## config.mk

```make
export PLATFORM = asap7
export DESIGN_NAME = miller_frame_rx
export DESIGN_NICKNAME = d
export VERILOG_FILES = /design/src/rtl/miller_frame_rx.sv
export SDC_FILE = /design/constraint.sdc
export NUM_CORES = 1
export LEC_CHECK = 0
export ABC_AREA = 1
export BUFFER_PORTS_ARGS = -buffer_cell BUFx4_ASAP7_75t_R
export CORE_UTILIZATION = 45
export CORNER = WC
export CTS_CLUSTER_DIAMETER = 5
export DETAILED_ROUTE_END_ITERATION = 8
export SLEW_MARGIN = 20
export SYNTH_ARGS = -nofsm -noshare
export SYNTH_HDL_FRONTEND = slang
export SYNTH_SLANG_ARGS = --single-unit
```

## constraint.sdc

```tcl
# times in ps, capacitances in fF
create_clock -name clk -period 480 [get_ports clk]
set_clock_uncertainty 20 [all_clocks]
set_input_delay 48 -clock clk [delete_from_list [all_inputs] [get_ports clk]]
set_output_delay 48 -clock clk [all_outputs]
set_load 2 [all_outputs]
```

## src/rtl/miller_frame_rx.sv

```systemverilog
// miller_frame_rx: hunts the Gen2 preamble in the decoded Miller bit stream,
// deserializes a fixed-length frame MSB-first, checks its CRC-16 residue and
// reports the frame with a one-cycle frame_valid pulse. A frame that stalls
// for TIMEOUT cycles between bits is aborted with a frame_err pulse.
//
// Input handshake: bit_in is a qualified sample only on cycles where
// bit_valid=1; there is no back-pressure, and strobes may arrive every cycle.
// frame_valid/frame_err are single-cycle pulses; frame_data/crc_ok hold
// until the next completed frame. busy is the registered FSM state
// (1 = COLLECT) and doubles as the state debug view.
module miller_frame_rx #(
    parameter int                 PRE_LEN    = 6,
    parameter logic [PRE_LEN-1:0] PREAMBLE   = 6'b010111,
    parameter int                 FRAME_BITS = 32,
    parameter int                 TIMEOUT    = 255
) (
    input  logic                  clk,
    input  logic                  rst,
    input  logic                  bit_in,
    input  logic                  bit_valid,
    output logic [FRAME_BITS-1:0] frame_data,
    output logic                  frame_valid,
    output logic                  crc_ok,
    output logic                  frame_err,
    output logic                  busy
);

    localparam int BW = $clog2(FRAME_BITS);
    localparam int GW = $clog2(TIMEOUT + 1);

    localparam logic [15:0]   CRC_INIT    = 16'hFFFF;
    localparam logic [15:0]   CRC_POLY    = 16'h1021;
    localparam logic [15:0]   CRC_RESIDUE = 16'h1D0F;
    localparam logic [BW-1:0] LAST_BIT    = BW'(FRAME_BITS - 1);
    localparam logic [GW-1:0] GAP_LIMIT   = GW'(TIMEOUT);

    typedef enum logic {
        HUNT    = 1'b0,
        COLLECT = 1'b1
    } state_t;

    state_t                  state_q, state_d;
    logic [PRE_LEN-1:0]      pre_sr_q, pre_sr_d;
    logic [BW-1:0]           bit_cnt_q, bit_cnt_d;
    logic [15:0]             crc_q, crc_d;
    logic [GW-1:0]           gap_cnt_q, gap_cnt_d;
    logic [FRAME_BITS-1:0]   shift_q, shift_d;
    logic [FRAME_BITS-1:0]   frame_data_q, frame_data_d;
    logic                    frame_valid_q, frame_valid_d;
    logic                    crc_ok_q, crc_ok_d;
    logic                    frame_err_q, frame_err_d;
    logic                    busy_q, busy_d;

    logic [PRE_LEN-1:0]      pre_shift;
    logic                    crc_fb;
    logic [15:0]             crc_upd;
    logic [FRAME_BITS-1:0]   shift_upd;
    logic [GW-1:0]           gap_inc;

    // Next-state and output logic; the match test looks at the already-shifted
    // preamble window so overlapping prefixes are found on the right bit.
    always_comb begin
        state_d       = state_q;
        pre_sr_d      = pre_sr_q;
        bit_cnt_d     = bit_cnt_q;
        crc_d         = crc_q;
        gap_cnt_d     = gap_cnt_q;
        shift_d       = shift_q;
        frame_data_d  = frame_data_q;
        crc_ok_d      = crc_ok_q;
        frame_valid_d = 1'b0;
        frame_err_d   = 1'b0;

        pre_shift = {pre_sr_q[PRE_LEN-2:0], bit_in};
        crc_fb    = crc_q[15] ^ bit_in;
        crc_upd   = {crc_q[14:0], 1'b0} ^ (crc_fb ? CRC_POLY : 16'h0000);
        shift_upd = {shift_q[FRAME_BITS-2:0], bit_in};
        gap_inc   = gap_cnt_q + 1'b1;

        unique case (state_q)
            HUNT: begin
                if (bit_valid) begin
                    pre_sr_d = pre_shift;
                    if (pre_shift == PREAMBLE) begin
                        state_d   = COLLECT;
                        pre_sr_d  = '0;
                        bit_cnt_d = '0;
                        crc_d     = CRC_INIT;
                        gap_cnt_d = '0;
                        shift_d   = '0;
                    end
                end
            end
            COLLECT: begin
                if (bit_valid) begin
                    // A bit on the would-be timeout cycle still counts.
                    shift_d   = shift_upd;
                    crc_d     = crc_upd;
                    bit_cnt_d = bit_cnt_q + 1'b1;
                    gap_cnt_d = '0;
                    if (bit_cnt_q == LAST_BIT) begin
                        frame_data_d  = shift_upd;
                        crc_ok_d      = (crc_upd == CRC_RESIDUE);
                        frame_valid_d = 1'b1;
                        state_d       = HUNT;
                        pre_sr_d      = '0;
                        bit_cnt_d     = '0;
                    end
                end else begin
                    gap_cnt_d = gap_inc;
                    if (gap_inc == GAP_LIMIT) begin
                        frame_err_d = 1'b1;
                        state_d     = HUNT;
                        pre_sr_d    = '0;
                    end
                end
            end
            default: state_d = HUNT;
        endcase

        busy_d = (state_d == COLLECT);
    end

    // State and output registers with synchronous reset.
    always_ff @(posedge clk) begin
        if (rst) begin
            state_q       <= HUNT;
            pre_sr_q      <= '0;
            bit_cnt_q     <= '0;
            crc_q         <= CRC_INIT;
            gap_cnt_q     <= '0;
            shift_q       <= '0;
            frame_data_q  <= '0;
            frame_valid_q <= 1'b0;
            crc_ok_q      <= 1'b0;
            frame_err_q   <= 1'b0;
            busy_q        <= 1'b0;
        end else begin
            state_q       <= state_d;
            pre_sr_q      <= pre_sr_d;
            bit_cnt_q     <= bit_cnt_d;
            crc_q         <= crc_d;
            gap_cnt_q     <= gap_cnt_d;
            shift_q       <= shift_d;
            frame_data_q  <= frame_data_d;
            frame_valid_q <= frame_valid_d;
            crc_ok_q      <= crc_ok_d;
            frame_err_q   <= frame_err_d;
            busy_q        <= busy_d;
        end
    end

    assign frame_data  = frame_data_q;
    assign frame_valid = frame_valid_q;
    assign crc_ok      = crc_ok_q;
    assign frame_err   = frame_err_q;
    assign busy        = busy_q;

endmodule

```

==> flow_summary_export.csv, run 1 <==
group,metric,value,unit
critical_path,critical_path.endpoint_type,"flop",
die,rows,44,
final_layout,layout-drive-gt1-share,21.2,%
route,drt_wl_total,1.03,mm
worst_hold_path,holdCritPathClass,"input pin to flop",
route,route.layer.m2.wl,449,µm
flow_run,timing.max_cap.violations,0,
timing,final.setup.tns,0,ps
route,drc,0,
synth,ys_seq_area_share,44.7,%
critical_path,crit_path_cell_trace,"NOR2x1 -> NAND3x1 -> NOR2x1 -> AND2x2 -> BUFx2 -> AO21x1 -> AOI21x1",
die,core,143,µm²
synth,mappedNetlistArea,65.9,µm²
timing,timing_max_transition_violations_final,0,
final_layout,fill_cells,780,
critical_path,critical_path.slowest_cell,"DFFHQNx1_ASAP7_75t_R",
global_route,grt_start_max_net_pins,27,
outcome,result_of_the_run,"complete, no violations",
clock_network,cts-root-buf,"BUFx4_ASAP7_75t_R",
clock_network,clock_sinks,101,
route,avgRoutedWirePerCell,1.54,µm
timing,final-hold-violation-count,0,
place,gp_congestion,0.534,
route,via_per_inst,6.24,
die,initial_utilization,46.1,%
final_layout,num-nets-final,579,
timing,fmax,2.23,GHz
final_layout,finish.instance_area,74.4,µm²
synth,syn-mean-instance-area,0.124,µm²
timing,final_hold_slack,14.0,ps
critical_path,worstSetupPathType,"flop to flop",
synth,synth-adder-area-share,0,%
critical_path,cp_common_cell,"NOR2x1_ASAP7_75t_R",
critical_path,critical_path_arrival,503,ps
final_layout,antenna_cells,0,
synth,synth_async_sr_flop_share,0,%
route,drt_iter0_markers,94,
timing,timing.final.crit_share,93.3,%
synth,synth-xor-area-share,0.730,%
critical_path,crit_path_max_incr_delay,103,ps
final_layout,layoutNonFillerInstCount,668,
pwr,irDropWorstVdd,2040,µV
synth,area_share_of_the_leading_cell_type_in_the_synthesized_netlist,44.7,%
synth,netlist_instances,533,
synth,ffs_latches_synth,101,
synth,postSynthNetCount,537,
clock_network,cts-buffers-inserted,9,
global_route,globalRoute.totalOverflow,0,
die,ioPinCount,40,
place,io_buffers,39,
pwr,power-per-cell-area,4800,nW/µm²
route,m4RoutedLength,56,µm
synth,netlist-cell-type-count,24,
route,vias,4170,
critical_path,largest_driver_fanout_on_the_critical_path,10,
timing,timing.final.setup_violations,0,
pwr,static_leakage,1040,nW
final_layout,multi_input_combinational_cell_area,29.7,µm²
route,firstDrtPassIters,2,
die,die_width,14.1,µm
timing,slew_headroom,55.5,%
synth,synth_simple_gate_area_share,20.4,%
critical_path,startpoint_type,"flop",
die,die-area,199,µm²
global_route,grt_pass1_wl,1.76,mm
synth,synth_top_area_cell,"DFFHQNx1_ASAP7_75t_R",
synth,synth_most_common_cell,"DFFHQNx1_ASAP7_75t_R",
clock_network,cts_htree_levels,3,
clock_network,max_buffers_root_to_sink,2,
timing,tightest_slew,142,ps
global_route,vias_in_the_first_global_route,3986,
synth,post_synth_most_frequent_cells,"DFFHQNx1_ASAP7_75t_R, INVx1_ASAP7_75t_R, AO21x1_ASAP7_75t_R",
clock_network,post-cts-setup-buffer-count,0,
clock_network,clkTransAtPathRegs,45,ps
clock_network,tritoncts_clock_tree,"built",
place,detailed_place.area,71.6,µm²
critical_path,cp_data_required_time,535,ps
synth,ys.flop_type,"DFFHQNx1_ASAP7_75t_R",
synth,synth_compound_area_share,24.0,%
timing,grt_setup_unrepaired,"false",
final_layout,flow.area_growth_from_synthesis,12.8,%
synth,netlist_top_cells_area,"DFFHQNx1_ASAP7_75t_R, AO21x1_ASAP7_75t_R, AOI21x1_ASAP7_75t_R",
synth,dominant_combinational_cell_family_by_area_after_synthesis,"compound AO/OA/AOI/OAI gates",
timing,period_needed,448,ps
place,dpl.hpwl,732,µm
final_layout,seq_area,29.5,µm²
clock_network,worst_skew_pair.late_latency,96,ps
die,fp.dieH,14.1,µm
route,m3WireLength,492,µm
synth,ys_warn_count,1,
place,place_inst,650,
global_route,grt_util_all_layers,6.81,%
route,detail-route-antenna-nets,0,
path summary, 6_finish.rpt:
path / depth (start not counted) / to / startpoint / slack, ps
worst max-delay path: 7 / frame_data[6] / bit_cnt_q[0] / 32
worst min-delay path: 4 / frame_data[16] / rst / 14
worst max register to register: 7 / frame_data[6] / bit_cnt_q[0] / 32
worst min register to register: 1 / frame_data[11] / frame_data[11] / 57
power breakdown:
group	leakage [nW]	switching [mW]	total, mW	internal [mW]
Sequential	267	0.000556	0.196	0.195
Combinational	725	0.00971	0.0159	0.00546
Clock	49.0	0.0653	0.145	0.0799
stage by stage:
step / utilization (%) / worst slack, ps / power (mW)
2_1_floorplan: - / 51.7 / 0.219
3_3_place_gp: 50.1 / 43.1 / 0.220
3_5_place_dp: 50.1 / 35.0 / 0.220
4_1_cts: 51.9 / 0.618 / 0.360
5_1_grt: 52.0 / 10.6 / 0.366
6_report: 52.0 / 32.1 / 0.357
worst max-delay path, delay by kind of cell (launching register included):
family | cells | cell delay [ps]
DFF | 1 | 103
and+or+nand+nor | 4 | 183
AOI/OAI and AO/OA | 2 | 63
buffers and inverters | 1 | 55
sequential cells by signal (all words and copies together) (netlist names):
register / flops
frame_data: 32
shift_q: 31
crc_q: 16
gap_cnt_q: 8
bit_cnt_q: 5
pre_sr_q: 5
busy: 1
crc_ok: 1
frame_err: 1
frame_valid: 1
repair_timing:
item / in CTS / in global routing
cloned: 0 / 0
hold endpoints to repair: 17 / 1
setup endpoints to repair: 1 / 2
hold buffers: 2 / 1
gates resized for setup: 0 / 1
cell usage in the layout, fill, tap and decap left out, drive strengths merged:
| cell type | count |
|---|---|
| OR2 | 1 |
| XOR2 | 1 |
| AND3 | 53 |
| OAI21 | 13 |
| AOI21 | 44 |
| INV | 98 |
| AND4 | 2 |
| DFFHQN | 101 |
| NAND3 | 5 |
| NOR3 | 2 |
| XNOR2 | 2 |
| NOR2 | 45 |
| OR3 | 1 |
| AO21 | 73 |
| BUF | 75 |
| NAND2 | 30 |
| OA21 | 27 |
| AND2 | 7 |
per-layer routing:
layer  part of all wire, %  GRT usage, %  vias to the layer above
M5                     3.1          2.66                        0
M6                       0             0                        0
M7                       0             0                        -
M3                      48          13.2                      131
M2                      44          15.6                     2224
M1                       -             -                     1782
M4                     5.4          1.80                       33
layout make-up:
class	count	area share, %
Clock buffer	15	3.27
Clock inverter	1	0.157
Inverter	97	5.90
Multi-Input combinational cell	306	40.0
Sequential cell	101	39.6
Tap cell	88	3.45
Timing Repair Buffer	60	7.65
cells by family (layout without fill, tap and decap cells):
logic type	after synthesis	after routing
compound gates	157	157
xor+xnor	3	3
buf+inv	126	173
flops	101	101
simple gates	146	146
Note: power is estimated with default switching activity, not from simulation.
==> run 2, diff against run 1 <==
--- a/config.mk
+++ b/config.mk
@@ -5,7 +5,6 @@
 export SDC_FILE = /design/constraint.sdc
 export NUM_CORES = 1
 export LEC_CHECK = 0
-export ABC_AREA = 1
 export BUFFER_PORTS_ARGS = -buffer_cell BUFx4_ASAP7_75t_R
 export CORE_UTILIZATION = 45
 export CORNER = WC
==> flow_summary_export.csv, run 2 <==
group,metric,value,unit
worst_hold_path,holdCritPathClass,"input pin to flop",
final_layout,layout_common_cells,"DFFHQNx1_ASAP7_75t_R, INVx1_ASAP7_75t_R, OR3x1_ASAP7_75t_R, BUFx4_ASAP7_75t_R, NAND2x1_ASAP7_75t_R",
final_layout,layout-drive-gt1-share,24.5,%
global_route,vias_in_the_first_global_route,3960,
clock_network,cts-root-buf,"BUFx4_ASAP7_75t_R",
die,die-area,204,µm²
critical_path,r2r_setup_slack,19,ps
clock_network,max_buffers_root_to_sink,2,
route,detail-route-antenna-nets,0,
synth,netlist_top_cells_area,"DFFHQNx1_ASAP7_75t_R, OR3x1_ASAP7_75t_R, OA211x2_ASAP7_75t_R",
synth,ys_seq_area_share,43.4,%
critical_path,largest_driver_fanout_on_the_critical_path,66,
route,avgRoutedWirePerCell,1.67,µm
final_layout,fill_cells,752,
route,m3WireLength,498,µm
critical_path,worstSetupPathType,"flop to flop",
route,route.layer.m2.wl,473,µm
clock_network,clkTransAtPathRegs,51,ps
final_layout,final_common_cell,"DFFHQNx1_ASAP7_75t_R",
synth,netlist_instances,541,
timing,period_needed,461,ps
outcome,result_of_the_run,"complete, no violations",
pwr,power-per-cell-area,4750,nW/µm²
timing,tightest_slew,171,ps
pwr,power.switching_fraction,23.6,%
synth,ys_warn_count,1,
final_layout,postLayoutCoreUtil,49.2,%
synth,post_synth_most_frequent_cells,"DFFHQNx1_ASAP7_75t_R, INVx1_ASAP7_75t_R, OR3x1_ASAP7_75t_R",
final_layout,flow.area_growth_from_synthesis,7.39,%
critical_path,critical_path_arrival,520,ps
die,rows,45,
pwr,static_leakage,1020,nW
global_route,grt_pass1_wl,1.79,mm
timing,fmax,2.17,GHz
place,gp_congestion,0.506,
final_layout,finish.instance_area,72.9,µm²
synth,postSynthNetCount,545,
timing,grt_setup_unrepaired,"false",
die,initial_utilization,45.8,%
clock_network,cts-buffers-inserted,9,
clock_network,worst_skew_pair.late_latency,100,ps
synth,synth_most_common_cell,"DFFHQNx1_ASAP7_75t_R",
die,core,148,µm²
pwr,power.internal,0.264,mW
timing,timing_max_transition_violations_final,0,
route,m4RoutedLength,57,µm
place,detailed_place.area,69.7,µm²
synth,area_share_of_the_leading_cell_type_in_the_synthesized_netlist,43.4,%
die,ioPinCount,40,
pwr,power.share.sequential,56.4,%
synth,synth_top_area_cell,"DFFHQNx1_ASAP7_75t_R",
global_route,grt_util_all_layers,6.57,%
route,drt_wl_total,1.06,mm
clock_network,cts_htree_levels,3,
clock_network,post-cts-setup-buffer-count,0,
timing,final-hold-violation-count,0,
route,via_per_inst,6.64,
die,fp.dieH,14.3,µm
pwr,p_comb_share,2.8,%
route,drt_iter0_markers,88,
synth,syn-mean-instance-area,0.125,µm²
place,dpl.hpwl,692,µm
place,io_buffers,39,
synth,netlist-cell-type-count,31,
clock_network,clock_sinks,101,
final_layout,antenna_cells,0,
critical_path,cp_data_required_time,539,ps
synth,synth_async_sr_flop_share,0,%
timing,slew_headroom,46.5,%
timing,timing.final.crit_share,96.0,%
flow_run,timing.max_cap.violations,0,
global_route,grt_start_max_net_pins,67,
route,firstDrtPassIters,2,
final_layout,largest_reg_flops,32,
synth,ys.flop_type,"DFFHQNx1_ASAP7_75t_R",
critical_path,startpoint_type,"flop",
die,die_width,14.3,µm
route,vias,4205,
global_route,globalRoute.totalOverflow,0,
timing,final.setup.tns,0,ps
synth,ffs_latches_synth,101,
timing,timing.final.setup_violations,0,
final_layout,num-nets-final,542,
pwr,p_clk_share,40.8,%
route,drc,0,
synth,mappedNetlistArea,67.9,µm²
critical_path,critical_path.endpoint_type,"flop",
pwr,irDropWorstVdd,2250,µV
pwr,power_switching,0.0815,mW
clock_network,tritoncts_clock_tree,"built",
pwr,p_total,0.346,mW
## run 2: worst max-delay path: stages, from the launching register on
cell,delay (ps)
DFFHQNx1_ASAP7_75t_R,110
OR5x1_ASAP7_75t_R,87
OR3x1_ASAP7_75t_R,53
BUFx6f_ASAP7_75t_R,61
NAND2x1_ASAP7_75t_R,37
OA211x2_ASAP7_75t_R,45
## run 2: what timing repair did
item                      in CTS  in global routing
resized for setup              0                  0
hold endpoints to repair      17                  0
hold buffers                   3                  0
## run 2: layout make-up
class                   count  area [µm²]  share of cell area [%]
flip-flops and latches    101        29.5                    40.4
repair buffers             59        5.64                    7.74
inverters                  96        4.23                    5.80
clock buffers              11        1.79                    2.46
clock inverters             5        1.21                    1.66
well taps                  90        2.62                    3.60
multi-input cells         271        27.9                    38.3
## run 2: cells by family after synthesis
logic type	count (synthesis)	synth area share [%]
buffers and inverters	169	15.5
AO/OA/AOI/OAI	111	19.3
flip-flops	101	43.4
AND/OR/NAND/NOR	157	21.2
XOR/XNOR	3	0.709
## run 2: power by group through the flow
| stage | logic, mW | registers [mW] | clock network, mW |
|---|---|---|---|
| floorplan | 0.00848 | 0.204 | 0 |
| global placement | 0.00943 | 0.204 | 0 |
| detailed placement | 0.00947 | 0.204 | 0 |
| CTS | 0.00983 | 0.195 | 0.143 |
| global route | 0.0102 | 0.195 | 0.150 |
| finish | 0.00973 | 0.195 | 0.141 |
## run 2: path summary, 6_finish.rpt
check | to | from | cells after the start
min | pre_sr_q[3] | bit_valid | 3
max reg2reg | frame_data[20] | bit_cnt_q[2] | 5
max | frame_data[20] | bit_cnt_q[2] | 5
min reg2reg | shift_q[30] | shift_q[30] | 1
## run 2: routing by layer
layer  up-vias  part of all wire [%]  track usage, %
M7           -                     0               0
M6           0                     0               0
M5           0                   2.7            2.63
M4          30                   5.4            1.70
M3         150                    47            12.0
M2        2269                    45            15.8
M1        1756                     -               -
## run 2: through the flow
stage / worst slack, ps / instances / hold WS (ps)
floorplan: 34.0 / 541 / 43.0
global placement: 49.9 / 614 / 57.9
detailed placement: 40.7 / 614 / 60.2
CTS: 32.1 / 633 / 3.82
global route: 12.7 / 633 / 1.11
finish: 19.0 / 633 / 8.74
==> run 3, diff against run 2 <==
--- a/config.mk
+++ b/config.mk
@@ -6,10 +6,13 @@
 export NUM_CORES = 1
 export LEC_CHECK = 0
 export BUFFER_PORTS_ARGS = -buffer_cell BUFx4_ASAP7_75t_R
+export CORE_MARGIN = 0.75
 export CORE_UTILIZATION = 45
 export CORNER = WC
+export CTS_BUF_LIST = BUFx8_ASAP7_75t_R
 export CTS_CLUSTER_DIAMETER = 5
 export DETAILED_ROUTE_END_ITERATION = 8
+export PLACE_DENSITY = 0.75
 export SLEW_MARGIN = 20
 export SYNTH_ARGS = -nofsm -noshare
 export SYNTH_HDL_FRONTEND = slang
==> flow_summary_export.csv, run 3 (synthesis results as in run 2) <==
group,metric,value,unit
die,rows,45,
timing,timing_max_transition_violations_final,0,
timing,timing.final.setup_violations,0,
final_layout,layout_common_cells,"DFFHQNx1_ASAP7_75t_R, INVx1_ASAP7_75t_R, OR3x1_ASAP7_75t_R, NAND2x1_ASAP7_75t_R, BUFx4_ASAP7_75t_R",
critical_path,worstSetupPathType,"flop to flop",
place,io_buffers,39,
pwr,irDropWorstVdd,1480,µV
critical_path,critical_path.slowest_cell,"DFFHQNx1_ASAP7_75t_R",
global_route,grt_pass1_wl,1.75,mm
global_route,vias_in_the_first_global_route,4052,
route,vias,4242,
global_route,globalRoute.totalOverflow,0,
final_layout,largest_reg_flops,32,
critical_path,startpoint_type,"flop",
clock_network,clock_sinks,101,
route,avgRoutedWirePerCell,1.62,µm
route,route.layer.m2.wl,410,µm
die,initial_utilization,45.6,%
timing,final_hold_slack,10.0,ps
clock_network,cts-hold-fix-buffers,0,
clock_network,cts-buffers-inserted,9,
die,fp.dieH,13.8,µm
clock_network,max_buffers_root_to_sink,2,
route,drt_wl_total,1.03,mm
critical_path,largest_driver_fanout_on_the_critical_path,50,
die,die-area,190,µm²
clock_network,cts_htree_levels,3,
clock_network,tritoncts_clock_tree,"built",
global_route,grt_start_max_net_pins,51,
route,firstDrtPassIters,4,
critical_path,cp_data_required_time,518,ps
critical_path,worst-r2r-cell-count,5,
route,drc,0,
critical_path,critical_path.endpoint_type,"flop",
clock_network,cts-root-buf,"BUFx8_ASAP7_75t_R",
critical_path,timing.critical_path.buf_inv,1,
final_layout,flow.area_growth_from_synthesis,5.91,%
pwr,static_leakage,1010,nW
die,die_width,13.8,µm
route,m3WireLength,510,µm
timing,fmax,2.25,GHz
route,drt_iter0_markers,112,
timing,final.setup.tns,0,ps
place,gp_congestion,0.534,
clock_network,worst_skew_pair.late_latency,80,ps
critical_path,crit_path_cell_trace,"OR5x1 -> OR3x1 -> BUFx6f -> NAND2x1 -> OA211x2",
timing,timing.final.crit_share,92.5,%
critical_path,worst-path-stages,5,
die,ioPinCount,40,
route,detail-route-antenna-nets,0,
worst_hold_path,timing.hold.worst_path_depth,3,
route,m4RoutedLength,72,µm
final_layout,num-nets-final,541,
die,core,149,µm²
clock_network,clkTransAtPathRegs,29,ps
timing,final-hold-violation-count,0,
final_layout,final_common_cell,"DFFHQNx1_ASAP7_75t_R",
final_layout,antenna_cells,0,
pwr,p_total,0.331,mW
timing,tightest_slew,148,ps
flow_run,timing.max_cap.violations,0,
final_layout,layout-drive-gt1-share,24.2,%
critical_path,crit_path_max_incr_delay,102,ps
timing,slew_headroom,53.9,%
pwr,power-per-cell-area,4600,nW/µm²
critical_path,critical_path_arrival,482,ps
clock_network,cts_resized,0,
clock_network,post-cts-setup-buffer-count,0,
place,dpl.hpwl,703,µm
worst_hold_path,holdCritPathClass,"input pin to flop",
outcome,result_of_the_run,"complete, no violations",
route,via_per_inst,6.71,
global_route,grt_util_all_layers,6.86,%
timing,grt_setup_unrepaired,"false",
timing,period_needed,444,ps
final_layout,postLayoutCoreUtil,48.3,%
critical_path,worst_path_top_cell_family_by_delay,"simple AND/OR/NAND/NOR gates",
## run 3: cell types whose count changed in the layout (fill, tap and decap cells not counted), moves of 2 or more
cell	change
BUFx3_ASAP7_75t_R	-4
BUFx2_ASAP7_75t_R	+4
BUFx8_ASAP7_75t_R	+9
BUFx4_ASAP7_75t_R	-9
BUFx24_ASAP7_75t_R	-2
INVx4_ASAP7_75t_R	+3
## run 3: stage by stage
step / instance area (µm²) / instances / setup slack (ps)
floorplan: 67.9 / 541 / 34.0
global placement: 69.7 / 616 / 60.4
detailed placement: 69.7 / 616 / 51.2
CTS: 71.9 / 632 / 50.1
global route: 71.9 / 632 / 28.5
finish: 71.9 / 632 / 36.0
## run 3: cell type report
cell class                 count  area, µm²
fill                         754       77.0
multi-input combinational    271       27.9
inverter                      96       4.21
clock inverter                 7      0.612
sequential                   101       29.5
tap                           90       2.62
clock buffer                   9       1.57
timing repair buffer          58       5.47
## run 3: path summary, 6_finish.rpt
| path | startpoint | endpoint | slack [ps] |
|---|---|---|---|
| max | bit_cnt_q[2] | frame_data[5] | 36 |
| min | bit_in | shift_q[0] | 10 |
| max reg2reg | bit_cnt_q[2] | frame_data[5] | 36 |
| min reg2reg | shift_q[30] | shift_q[30] | 58 |
## run 3: report_power, final
group | internal, mW | total, mW | leakage (nW) | switching, mW
Clock | 0.0559 | 0.125 | 39.6 | 0.0689
Combinational | 0.00224 | 0.00926 | 700 | 0.00632
Sequential | 0.196 | 0.197 | 267 | 0.000237
## run 3: worst reg2reg max path, stage delays in order (launching register included)
cell                  delay [ps]
DFFHQNx1_ASAP7_75t_R         102
OR5x1_ASAP7_75t_R             87
OR3x1_ASAP7_75t_R             58
BUFx6f_ASAP7_75t_R            53
NAND2x1_ASAP7_75t_R           60
OA211x2_ASAP7_75t_R           44
## run 3: layer usage
layer / global-route usage [%] / share of wire [%] / vias to the layer above
M1: - / - / 1754
M6: 0 / 0 / 0
M5: 2.87 / 3.1 / 0
M4: 2.02 / 7.0 / 39
M2: 14.9 / 40 / 2249
M7: 0 / 0 / -
M3: 13.7 / 50 / 200
